## config.mk

```make
export PLATFORM = asap7
export DESIGN_NAME = powlib_edge_decode_flat
export DESIGN_NICKNAME = d
export VERILOG_FILES = /design/src/rtl/powlib_edge_decode_if.sv /design/src/rtl/powlib_edge_decode.sv /design/src/flat_wrapper.sv
export SDC_FILE = /design/constraint.sdc
export NUM_CORES = 1
export LEC_CHECK = 0
export BUFFER_PORTS_ARGS = -buffer_cell BUFx2_ASAP7_75t_R
export CAP_MARGIN = 0
export CORE_MARGIN = 1.2
export CORE_UTILIZATION = 45
export CORNER = BC
export DETAILED_ROUTE_END_ITERATION = 6
export PLACE_DENSITY = 0.71
export REMOVE_ABC_BUFFERS = 1
export SYNTH_ARGS = -nofsm -noshare
export SYNTH_HDL_FRONTEND = slang
export SYNTH_SLANG_ARGS = --single-unit
```

## constraint.sdc

```tcl
# times in ps, capacitances in fF
create_clock -name clk -period 185 [get_ports clk]
set_input_delay 18.5 -clock clk [delete_from_list [all_inputs] [get_ports clk]]
set_output_delay 18.5 -clock clk [all_outputs]
set_load 3 [all_outputs]
```

## src/rtl/powlib_edge_decode_if.sv

```systemverilog
// powlib_edge_decode_if
//   Bundle for the edge-event decoder.
//   - Event side: pos/neg edge pulses, vld qualifier and clr.
//   - Result side: reconstructed levels q, qvld, err pulses,
//     err_sticky and the saturating violation counter errcnt.
//   - master: drives the events and observes the results.
//   - slave:  the decoder itself.
interface powlib_edge_decode_if #(
  parameter int W  = 1,
  parameter int CW = 8
);
  logic [W-1:0]  pos;
  logic [W-1:0]  neg;
  logic          vld;
  logic          clr;
  logic [W-1:0]  q;
  logic          qvld;
  logic [W-1:0]  err;
  logic [W-1:0]  err_sticky;
  logic [CW-1:0] errcnt;

  modport master (
    output pos, neg, vld, clr,
    input  q, qvld, err, err_sticky, errcnt
  );

  modport slave (
    input  pos, neg, vld, clr,
    output q, qvld, err, err_sticky, errcnt
  );
endinterface

```

## src/rtl/powlib_edge_decode.sv

```systemverilog
// powlib_edge_decode
//   Rebuilds a W-bit level vector from per-bit rising/falling edge pulses.
//   Also flags protocol violations per bit:
//   - a rise while already high,
//   - a fall while already low,
//   - rise and fall in the same cycle.
//   Keeps a sticky per-bit violation record and a saturating count of
//   violating cycles.
// Ports
//   clk  : clock, all state on the rising edge
//   rst  : asynchronous reset, active-low
//   ev   : powlib_edge_decode_if.slave
//          in : pos, neg, vld, clr
//          out: q, qvld, err, err_sticky, errcnt (all registered)
// Parameters
//   W    : vector width
//   INIT : reset value of q
//   EVLD : 1 = events qualified by vld, 0 = always sampled
//   EERR : 1 = violation logic present, 0 = err/err_sticky/errcnt stay 0
//   CW   : errcnt width (saturating)
module powlib_edge_decode #(
  parameter int           W    = 1,
  parameter logic [W-1:0] INIT = '0,
  parameter bit           EVLD = 1'b0,
  parameter bit           EERR = 1'b1,
  parameter int           CW   = 8
) (
  input  logic                clk,
  input  logic                rst,
  powlib_edge_decode_if.slave ev
);

  // Saturating increment: holds at all-ones instead of wrapping.
  function automatic logic [CW-1:0] sat_inc(input logic [CW-1:0] c);
    if (&c) return c;
    else    return c + CW'(1);
  endfunction

  logic          acc_p0;
  logic [W-1:0]  viol_p0;
  logic [W-1:0]  q_nxt_p0;

  logic [W-1:0]  q_p1;
  logic          vld_p1;
  logic [W-1:0]  err_p1;
  logic [W-1:0]  sticky_p1;
  logic [CW-1:0] cnt_p1;

  // ---- stage p0: sample qualification, next level and violation detect ----
  always_comb begin
    acc_p0   = EVLD ? ev.vld : 1'b1;
    viol_p0  = '0;
    q_nxt_p0 = q_p1;
    for (int i = 0; i < W; i++) begin
      unique case ({ev.pos[i], ev.neg[i]})
        2'b10: begin
          q_nxt_p0[i] = 1'b1;
          viol_p0[i]  = q_p1[i];
        end
        2'b01: begin
          q_nxt_p0[i] = 1'b0;
          viol_p0[i]  = ~q_p1[i];
        end
        // Simultaneous rise and fall: ambiguous, so the level holds.
        2'b11:   viol_p0[i] = 1'b1;
        default: ;
      endcase
    end
    if (!EERR) viol_p0 = '0;
  end

  // ---- stage p1: registered outputs ----
  always_ff @(posedge clk or negedge rst) begin
    if (!rst) begin
      q_p1      <= INIT;
      vld_p1    <= 1'b0;
      err_p1    <= '0;
      sticky_p1 <= '0;
      cnt_p1    <= '0;
    end else begin
      vld_p1 <= acc_p0;
      err_p1 <= acc_p0 ? viol_p0 : '0;
      if (acc_p0) q_p1 <= q_nxt_p0;
      // clr wins over a coincident violation: it still pulses err but is
      // neither stuck nor counted.
      if (ev.clr) begin
        sticky_p1 <= '0;
        cnt_p1    <= '0;
      end else if (acc_p0) begin
        sticky_p1 <= sticky_p1 | viol_p0;
        if (|viol_p0) cnt_p1 <= sat_inc(cnt_p1);
      end
    end
  end

  assign ev.q          = q_p1;
  assign ev.qvld       = vld_p1;
  assign ev.err        = err_p1;
  assign ev.err_sticky = sticky_p1;
  assign ev.errcnt     = cnt_p1;

endmodule

```

## src/flat_wrapper.sv

```systemverilog
// flat-port wrapper written by rule: the top's interface ports become plain ports
module powlib_edge_decode_flat 
#(
  parameter int           W    = 1,
  parameter logic [W-1:0] INIT = '0,
  parameter bit           EVLD = 1'b0,
  parameter bit           EERR = 1'b1,
  parameter int           CW   = 8
)
  (clk, rst, ev_pos, ev_neg, ev_vld, ev_clr, ev_q, ev_qvld, ev_err, ev_err_sticky, ev_errcnt);
  powlib_edge_decode_if #(.W(W), .CW(CW)) ev_i ();
  input  logic clk;
  input  logic rst;
  input wire logic [$bits(ev_i.pos)-1:0] ev_pos;
  input wire logic [$bits(ev_i.neg)-1:0] ev_neg;
  input wire logic [$bits(ev_i.vld)-1:0] ev_vld;
  input wire logic [$bits(ev_i.clr)-1:0] ev_clr;
  output wire logic [$bits(ev_i.q)-1:0] ev_q;
  output wire logic [$bits(ev_i.qvld)-1:0] ev_qvld;
  output wire logic [$bits(ev_i.err)-1:0] ev_err;
  output wire logic [$bits(ev_i.err_sticky)-1:0] ev_err_sticky;
  output wire logic [$bits(ev_i.errcnt)-1:0] ev_errcnt;
  assign ev_i.pos = ev_pos;
  assign ev_i.neg = ev_neg;
  assign ev_i.vld = ev_vld;
  assign ev_i.clr = ev_clr;
  assign ev_q = ev_i.q;
  assign ev_qvld = ev_i.qvld;
  assign ev_err = ev_i.err;
  assign ev_err_sticky = ev_i.err_sticky;
  assign ev_errcnt = ev_i.errcnt;
  powlib_edge_decode #(.W(W), .INIT(INIT), .EVLD(EVLD), .EERR(EERR), .CW(CW)) u_core (.clk(clk), .rst(rst), .ev(ev_i));
endmodule
```

==> results.sh, run 1 <==
export IMPL_maxClockFrequency_mhz=5978
export IMPL_grt_use_total_pct=4.825
export IMPL_cts_path_max_buffers=2
export IMPL_drt_iter0_markers=10
export IMPL_final_common_cell="BUFx2"
export IMPL_cp_required_ps=203
export IMPL_yosys_top_cells_area="DFFASRHQNx1, INVx1, AOI21x1, NAND2x1, OR4x1"
export IMPL_start_kind="flip-flop"
export IMPL_die_x_um=6.801
export IMPL_worstPathCellList="OR4x2, OR2x2, NOR3x2, XNOR2x1, AND2x4"
export IMPL_cts_buffers=3
export IMPL_final_core_util_pct=71.42
export IMPL_p_leak_nw=6.047
export IMPL_rows=15
export IMPL_yosys_warnings=1
export IMPL_remaining_drc_errors=0
export IMPL_ir_worst_vdd_uv=4008
export IMPL_die_y_um=6.801
export IMPL_synth_top_cell_area_share_pct=52.17
export IMPL_synth_area_um2=8.719
export IMPL_hold_slack_ps=6.370
export IMPL_maxCapViolCount=0
export IMPL_path_class="reg2reg"
export IMPL_critPathSlowestCell="DFFASRHQNx1"
export IMPL_r2r_slack_ps=18
export IMPL_ctsResizeCount=0
export IMPL_via_per_inst=4.946
export IMPL_drive_above_1_share_pct=45.00
export IMPL_layout_min_cycle_time_ps=167.3
export IMPL_wl_per_cell_um=1.192
export IMPL_reg2reg_from="u_core.ev.errcnt[2]$_DFFE_PN0P_"
export IMPL_drt_pass1_iterations=3
export IMPL_place_area_um2=11.81
export IMPL_worst_slew_pin_transition_ps=47.53
export IMPL_grt_start_max_net_pins=9
export IMPL_syn_inst=58
export IMPL_max_slew_margin_pct=85.15
export IMPL_fin_setup_tns_ps=0
export IMPL_coreArea_um2=17.50
export IMPL_clkTransAtPathRegs_ps=17
export IMPL_post_route_period_util_pct=90.43
export IMPL_grt_ovfl_total=0
export IMPL_clock_skew_ps=1.728
export IMPL_fin_nets=107
export IMPL_portBuffers=16
export IMPL_grt_pass1_vias=647
export IMPL_crit_fanout=4
export IMPL_hold_violations=0
export IMPL_r2r_end="u_core.ev.errcnt[5]$_DFFE_PN0P_"
export IMPL_finalPower_mw=0.1918
export IMPL_design_area_um2=12.50
export IMPL_cts_sinks=12
export IMPL_htree_levels=1
export IMPL_die_area_um2=46.25
export IMPL_clockRootBuffer="BUFx2"
export IMPL_synthToLayoutAreaGrowth_pct=43.31
export IMPL_most_common_layout_cells="BUFx2, INVx1, TIEHIx1"
export IMPL_syn_avg_cell_area_um2=0.1503
export IMPL_cts_tree="done"
export IMPL_finalSetupViolations=0
export IMPL_ff2ff_path_depth=5
export IMPL_worstSkewPairLatency_ps=30
export IMPL_ys_types=23
export IMPL_yosysTopAreaCell="DFFASRHQNx1"
export IMPL_ios=18
export IMPL_totalWireLength_um=155
export IMPL_endpoint="u_core.ev.errcnt[5]$_DFFE_PN0P_"
export IMPL_ys_seq_area_share_pct=52.17
export IMPL_run_status="completed"
export IMPL_finalMaxSlewViolations=0
export IMPL_drt_antenna_violating_nets=0
export IMPL_hold_path_class="in2async"
export IMPL_initial_utilization_pct=49.83
export IMPL_cpPeakStageDelay_ps=45
export IMPL_grt_pass1_wl_um=267
export IMPL_rsz0062_at_grt="no"
export IMPL_worstSetupStartpoint="u_core.ev.errcnt[2]$_DFFE_PN0P_"
export IMPL_cp_end_kind="flip-flop"
export IMPL_power_density_nw_per_um2=15350
export IMPL_via_count=643
export IMPL_dp_hpwl_um=126.9
export IMPL_gp_congestion=0.4570
export IMPL_synth_seq_cells=12
export IMPL_cp_arrival_ps=185
export IMPL_insertedDiodeCount=0
==> worst min-delay path by stage <==
| stage | to | from | slack (ps) |
|---|---|---|---|
| after floorplan | u_core.ev.err$_DFF_PN0_ | rst | 2 |
| after global placement | u_core.ev.errcnt[7]$_DFFE_PN0P_ | rst | 23 |
| after detailed placement | u_core.ev.errcnt[4]$_DFFE_PN0P_ | rst | 23 |
| after CTS | u_core.ev.errcnt[7]$_DFFE_PN0P_ | rst | 6 |
| after global routing | u_core.ev.q$_DFFE_PN0P_ | ev_pos | 5 |
| final | u_core.ev.errcnt[7]$_DFFE_PN0P_ | rst | 6 |
==> registers in the layout, summed over array words and instances, names as in the netlist <==
signal                flops
u_core.ev.err             1
u_core.ev.err_sticky      1
u_core.ev.errcnt          8
u_core.ev.q               1
u_core.ev.qvld            1
==> synth_stat cells <==
cell,count
AND2x2,1
AND2x4,1
AND3x1,2
AND3x2,1
AO21x1,1
AOI211x1,1
AOI21x1,3
DFFASRHQNx1,12
INVx1,14
INVx2,1
MAJx2,1
NAND2x1,4
NOR2x2,1
NOR3x2,1
OA211x2,1
OA21x2,1
OR2x2,3
OR3x2,1
OR4x1,3
OR4x2,2
OR5x1,1
TIEHIx1,1
XNOR2x1,1
==> power by group <==
group          switching [mW]  internal [mW]  total (mW)
sequential            0.00234         0.0691      0.0714
combinational          0.0241         0.0168      0.0408
clock                  0.0335         0.0460      0.0795
total                  0.0599          0.132       0.192
==> layout make-up <==
class                      instances  area, um2
fill                             106      5.001
sequential                        12      4.549
multi-input combinational         30      3.455
timing repair buffer              26      1.983
tap                               30     0.8748
inverter                          15     0.6707
tie                               13     0.5686
clock buffer                       4     0.3937
==> kinds of logic after synthesis <==
logic type,Yosys count,share of synthesized area [%]
flops,12,52.17
simple gates,21,26.59
buf+inv,15,7.692
xor+xnor,1,2.007
fa+ha+maj,1,1.505
compound gates,7,9.532
other cells,1,0.5017
==> per-stage QoR <==
stage	cells	worst slack [ps]
after floorplan	70	10.32
after global placement	122	20.55
after detailed placement	122	19.69
after CTS	130	18.00
after global routing	130	13.89
final	130	17.71
==> critical path, delay by kind of cell, from the launching register on <==
family / cells / cell delay, ps
DFF: 1 / 45
xor gates and xnor gates: 1 / 18
and+or+nand+nor: 4 / 91
==> per-layer routing <==
metal / routed length [um] / global-route usage (%)
M7: 0 / 0
M6: 0 / 0
M5: 10 / 2.642
M4: 20 / 2.569
M3: 72 / 9.548
M2: 50 / 8.997
==> repair_timing <==
item | CTS | global route
hold endpoints to repair | 15 | 0
hold buffers | 4 | 0
setup buffers | 0 | 0
(Power assumes the default switching activity.)
==> run 2: changes to the inputs <==
==> constraint.sdc (replaced) <==
# times in ps, capacitances in fF
create_clock -name clk -period 185 [get_ports clk]
set_input_delay 37 -clock clk [delete_from_list [all_inputs] [get_ports clk]]
set_output_delay 37 -clock clk [all_outputs]
set_load 3 [all_outputs]
==> results.sh, run 2 (same netlist as run 1, synthesis figures left out) <==
export IMPL_finalSetupViolations=0
export IMPL_cp_end_kind="flip-flop"
export IMPL_largest_reg_flops=8
export IMPL_start_kind="flip-flop"
export IMPL_clock_skew_ps=2.026
export IMPL_die_x_um=6.801
export IMPL_worstSkewPairLatency_ps=30
export IMPL_cts_path_max_buffers=2
export IMPL_drt_antenna_violating_nets=0
export IMPL_rsz0062_at_grt="no"
export IMPL_grt_pass1_wl_um=260
export IMPL_die_area_um2=46.25
export IMPL_drive_above_1_share_pct=42.11
export IMPL_cp_required_ps=203
export IMPL_dp_hpwl_um=124.5
export IMPL_via_count=592
export IMPL_totalWireLength_um=148
export IMPL_grt_pass1_vias=633
export IMPL_htree_levels=1
export IMPL_wl_per_cell_um=1.184
export IMPL_ctsResizeCount=0
export IMPL_via_per_inst=4.736
export IMPL_clockRootBuffer="BUFx2"
export IMPL_finalPower_mw=0.1895
export IMPL_run_status="completed"
export IMPL_layout_min_cycle_time_ps=174.9
export IMPL_portBuffers=16
export IMPL_rows=15
export IMPL_grt_start_max_net_pins=13
export IMPL_insertedDiodeCount=0
export IMPL_ios=18
export IMPL_grt_ovfl_total=0
export IMPL_holdBufCountCts=0
export IMPL_most_common_layout_cells="BUFx2, INVx1, TIEHIx1"
export IMPL_crit_fanout=4
export IMPL_hold_violations=0
export IMPL_finalMaxSlewViolations=0
export IMPL_cts_sinks=12
export IMPL_maxClockFrequency_mhz=5717
export IMPL_cts_tree="done"
export IMPL_coreArea_um2=17.50
export IMPL_ir_worst_vdd_uv=3380
export IMPL_die_y_um=6.801
export IMPL_synthToLayoutAreaGrowth_pct=38.96
export IMPL_post_route_period_util_pct=94.54
export IMPL_gp_congestion=0.4628
export IMPL_clkTransAtPathRegs_ps=17
export IMPL_final_common_cell="BUFx2"
export IMPL_fillers=106
export IMPL_remaining_drc_errors=0
export IMPL_path_class="reg2reg"
export IMPL_cts_buffers=3
export IMPL_hold_path_class="in2async"
export IMPL_fin_nets=102
export IMPL_initial_utilization_pct=49.83
export IMPL_fin_setup_tns_ps=0
export IMPL_cp_arrival_ps=193
export IMPL_drt_pass1_iterations=2
export IMPL_hold_slack_ps=6.121
export IMPL_p_leak_nw=5.716
export IMPL_drt_iter0_markers=9
export IMPL_maxCapViolCount=0
export IMPL_power_density_nw_per_um2=15640
export IMPL_worst_slew_pin_transition_ps=47.84
export IMPL_max_slew_margin_pct=85.05
export IMPL_grt_use_total_pct=4.763
export IMPL_cts_setup_buffers=0
run 2: layer usage:
metal  wire [um]  global-route usage, %  part of all wire (%)
M4            16                  2.379                    11
M7             0                      0                     0
M5            13                  3.718                   8.8
M6             0                      0                     0
M2            54                  9.294                    36
M3            64                  8.382                    43
run 2: through the flow:
| stage | setup slack [ps] | instances | instance area (um2) | utilization (%) |
|---|---|---|---|---|
| 2_1_floorplan | 10.32 | 70 | 9.244 | - |
| 3_3_place_gp | 14.11 | 121 | 11.72 | 67.00 |
| 3_5_place_dp | 13.18 | 121 | 11.72 | 67.00 |
| 4_1_cts | 9.855 | 125 | 12.12 | 69.25 |
| 5_1_grt | 6.059 | 125 | 12.12 | 69.25 |
| 6_report | 10.09 | 125 | 12.12 | 69.25 |
run 2: cell type report:
| type | count | area [um2] | share of cell area [%] |
|---|---|---|---|
| Tie cell | 13 | 0.5686 | 4.693 |
| Clock buffer | 4 | 0.3937 | 3.249 |
| Sequential cell | 12 | 4.549 | 37.55 |
| Timing Repair Buffer | 21 | 1.604 | 13.24 |
| Tap cell | 30 | 0.8748 | 7.220 |
| Inverter | 15 | 0.6707 | 5.535 |
| Multi-Input combinational cell | 30 | 3.455 | 28.52 |
run 2: path summary, 6_finish.rpt:
check | from | endpoint | slack [ps] | depth (start not counted)
min in group clk | ev_clr | u_core.ev.errcnt[7]$_DFFE_PN0P_ | 14 | 2
max in group asynchronous | rst | u_core.ev.q$_DFFE_PN0P_ | 168 | 1
worst min register to register | u_core.ev.errcnt[7]$_DFFE_PN0P_ | u_core.ev.errcnt[7]$_DFFE_PN0P_ | 43 | 1
worst max register to register | u_core.ev.errcnt[3]$_DFFE_PN0P_ | u_core.ev.errcnt[5]$_DFFE_PN0P_ | 10 | 5
worst min-delay path | rst | u_core.ev.errcnt[7]$_DFFE_PN0P_ | 6 | 1
worst max-delay path | u_core.ev.errcnt[3]$_DFFE_PN0P_ | u_core.ev.errcnt[5]$_DFFE_PN0P_ | 10 | 5
run 2: worst max-delay path: stages, from the launching register on:
cell	delay, ps
DFFASRHQNx1	50
OR4x2	40
OR2x2	24
NOR3x2	14
XNOR2x1	19
AND2x4	15
run 2: where the power goes:
part	internal, mW	total [mW]	switching [mW]
logic	0.0153	0.0390	0.0236
clock network	0.0459	0.0790	0.0330
registers	0.0691	0.0715	0.00241
==> run 3: changes to the inputs <==
CELL_PAD_IN_SITES_DETAIL_PLACEMENT = 1   (was unset)
CELL_PAD_IN_SITES_GLOBAL_PLACEMENT = 1   (was unset)
CORE_UTILIZATION = 40   (was 45)
PLACE_DENSITY = unset   (was 0.71)
PLACE_DENSITY_LB_ADDON = 0.1   (was unset)
==> results.sh, run 3 (same netlist as run 1, synthesis figures left out) <==
export IMPL_via_per_inst=4.883
export IMPL_path_class="reg2reg"
export IMPL_drt_iter0_markers=13
export IMPL_crit_fanout=4
export IMPL_critPathSlowestCell="DFFASRHQNx1"
export IMPL_cp_arrival_ps=186
export IMPL_insertedDiodeCount=0
export IMPL_totalWireLength_um=167
export IMPL_ios=18
export IMPL_wl_per_cell_um=1.305
export IMPL_rsz0062_at_grt="no"
export IMPL_maxClockFrequency_mhz=5939
export IMPL_design_area_um2=12.26
export IMPL_largest_reg_flops=8
export IMPL_finalSetupViolations=0
export IMPL_final_core_util_pct=61.84
export IMPL_reg2reg_from="u_core.ev.errcnt[1]$_DFFE_PN0P_"
export IMPL_most_common_layout_cells="BUFx2, INVx1, TIEHIx1"
export IMPL_cts_buffers=3
export IMPL_ff2ff_path_depth=5
export IMPL_portBuffers=16
export IMPL_htree_levels=1
export IMPL_post_route_period_util_pct=91.02
export IMPL_cts_sinks=12
export IMPL_clock_skew_ps=1.994
export IMPL_worstPathCellList="OR4x2, OR2x2, NOR3x2, XNOR2x1, AND2x4"
export IMPL_clkTransAtPathRegs_ps=17
export IMPL_max_slew_margin_pct=85.21
export IMPL_cp_end_kind="flip-flop"
export IMPL_die_area_um2=49.96
export IMPL_fin_nets=103
export IMPL_place_area_um2=11.87
export IMPL_dp_hpwl_um=139.4
export IMPL_drive_above_1_share_pct=42.71
export IMPL_fin_setup_tns_ps=0
export IMPL_cts_path_max_buffers=2
export IMPL_final_common_cell="BUFx2"
export IMPL_run_status="completed"
export IMPL_remaining_drc_errors=0
export IMPL_maxCapViolCount=0
export IMPL_via_count=625
export IMPL_grt_start_max_net_pins=13
export IMPL_drt_antenna_violating_nets=0
export IMPL_grt_pass1_wl_um=284
export IMPL_worst_slew_pin_transition_ps=47.34
export IMPL_synthToLayoutAreaGrowth_pct=40.63
export IMPL_cpPeakStageDelay_ps=44
export IMPL_ctsResizeCount=0
export IMPL_cts_tree="done"
export IMPL_grt_pass1_vias=667
export IMPL_power_density_nw_per_um2=15450
export IMPL_dp_cells=124
export IMPL_finalNonFillerCells=128
export IMPL_rows=16
export IMPL_worstSkewPairLatency_ps=30
export IMPL_finalMaxSlewViolations=0
export IMPL_finalPower_mw=0.1894
export IMPL_holdBufCountCts=0
export IMPL_grt_ovfl_total=0
export IMPL_cts_setup_buffers=0
export IMPL_grt_use_total_pct=4.673
export IMPL_hold_path_class="in2async"
export IMPL_drt_pass1_iterations=2
export IMPL_die_x_um=7.068
export IMPL_layout_min_cycle_time_ps=168.4
export IMPL_r2r_slack_ps=17
export IMPL_hold_violations=0
export IMPL_initial_utilization_pct=43.97
export IMPL_cp_required_ps=203
export IMPL_clockRootBuffer="BUFx2"
export IMPL_coreArea_um2=19.83
export IMPL_r2r_end="u_core.ev.errcnt[5]$_DFFE_PN0P_"
export IMPL_gp_congestion=0.4645
export IMPL_start_kind="flip-flop"
export IMPL_ir_worst_vdd_uv=4593
export IMPL_p_leak_nw=5.873
export IMPL_die_y_um=7.068
run 3: cell count changes in the layout (fill, tap and decap cells not counted), sizes merged:
cell / before / now
BUF: 25 / 26
run 3: stage by stage:
| step | hold WS, ps | setup WS (ps) |
|---|---|---|
| after floorplan | 20.10 | 10.32 |
| after global placement | 41.65 | 19.76 |
| after detailed placement | 41.54 | 18.35 |
| after CTS | 7.100 | 16.13 |
| after global routing | 5.690 | 12.35 |
| final | 6.431 | 16.61 |
run 3: worst max-delay path, delay by kind of cell (launching register included):
family        cells  cell delay, ps
simple gates      4              92
flops             1              44
xor+xnor          1              18
run 3: routing by layer:
layer	routed length (um)	share of wire, %	global-route usage [%]	vias up
M7	0	0	0	-
M6	0	0	0	0
M5	6	3.6	2.393	0
M4	15	9.0	2.500	10
M3	89	53	9.834	33
M2	55	33	8.189	337
M1	-	-	-	245
run 3: worst max path at each step:
stage,from,endpoint,cells past startpoint
6_report,u_core.ev.errcnt[1]$_DFFE_PN0P_,u_core.ev.errcnt[5]$_DFFE_PN0P_,5
5_1_grt,u_core.ev.errcnt[1]$_DFFE_PN0P_,u_core.ev.errcnt[5]$_DFFE_PN0P_,5
4_1_cts,u_core.ev.errcnt[1]$_DFFE_PN0P_,u_core.ev.errcnt[5]$_DFFE_PN0P_,5
3_5_place_dp,ev_neg,u_core.ev.errcnt[3]$_DFFE_PN0P_,6
3_3_place_gp,ev_neg,u_core.ev.errcnt[3]$_DFFE_PN0P_,6
2_1_floorplan,u_core.ev.errcnt[0]$_DFFE_PN0P_,u_core.ev.errcnt[5]$_DFFE_PN0P_,5
run 3: layout make-up:
type | count | area, um2
Tap cell | 32 | 0.9331
Multi-Input combinational cell | 30 | 3.455
Fill cell | 167 | 7.567
Tie cell | 13 | 0.5686
Inverter | 15 | 0.6707
Sequential cell | 12 | 4.549
Timing Repair Buffer | 22 | 1.691
Clock buffer | 4 | 0.3937
run 3: power breakdown:
group          switching (mW)  internal, mW  leakage, nW
logic                  0.0238        0.0154         4.31
registers             0.00231        0.0691         1.28
clock network          0.0328        0.0459        0.283
total                  0.0590         0.130         5.87
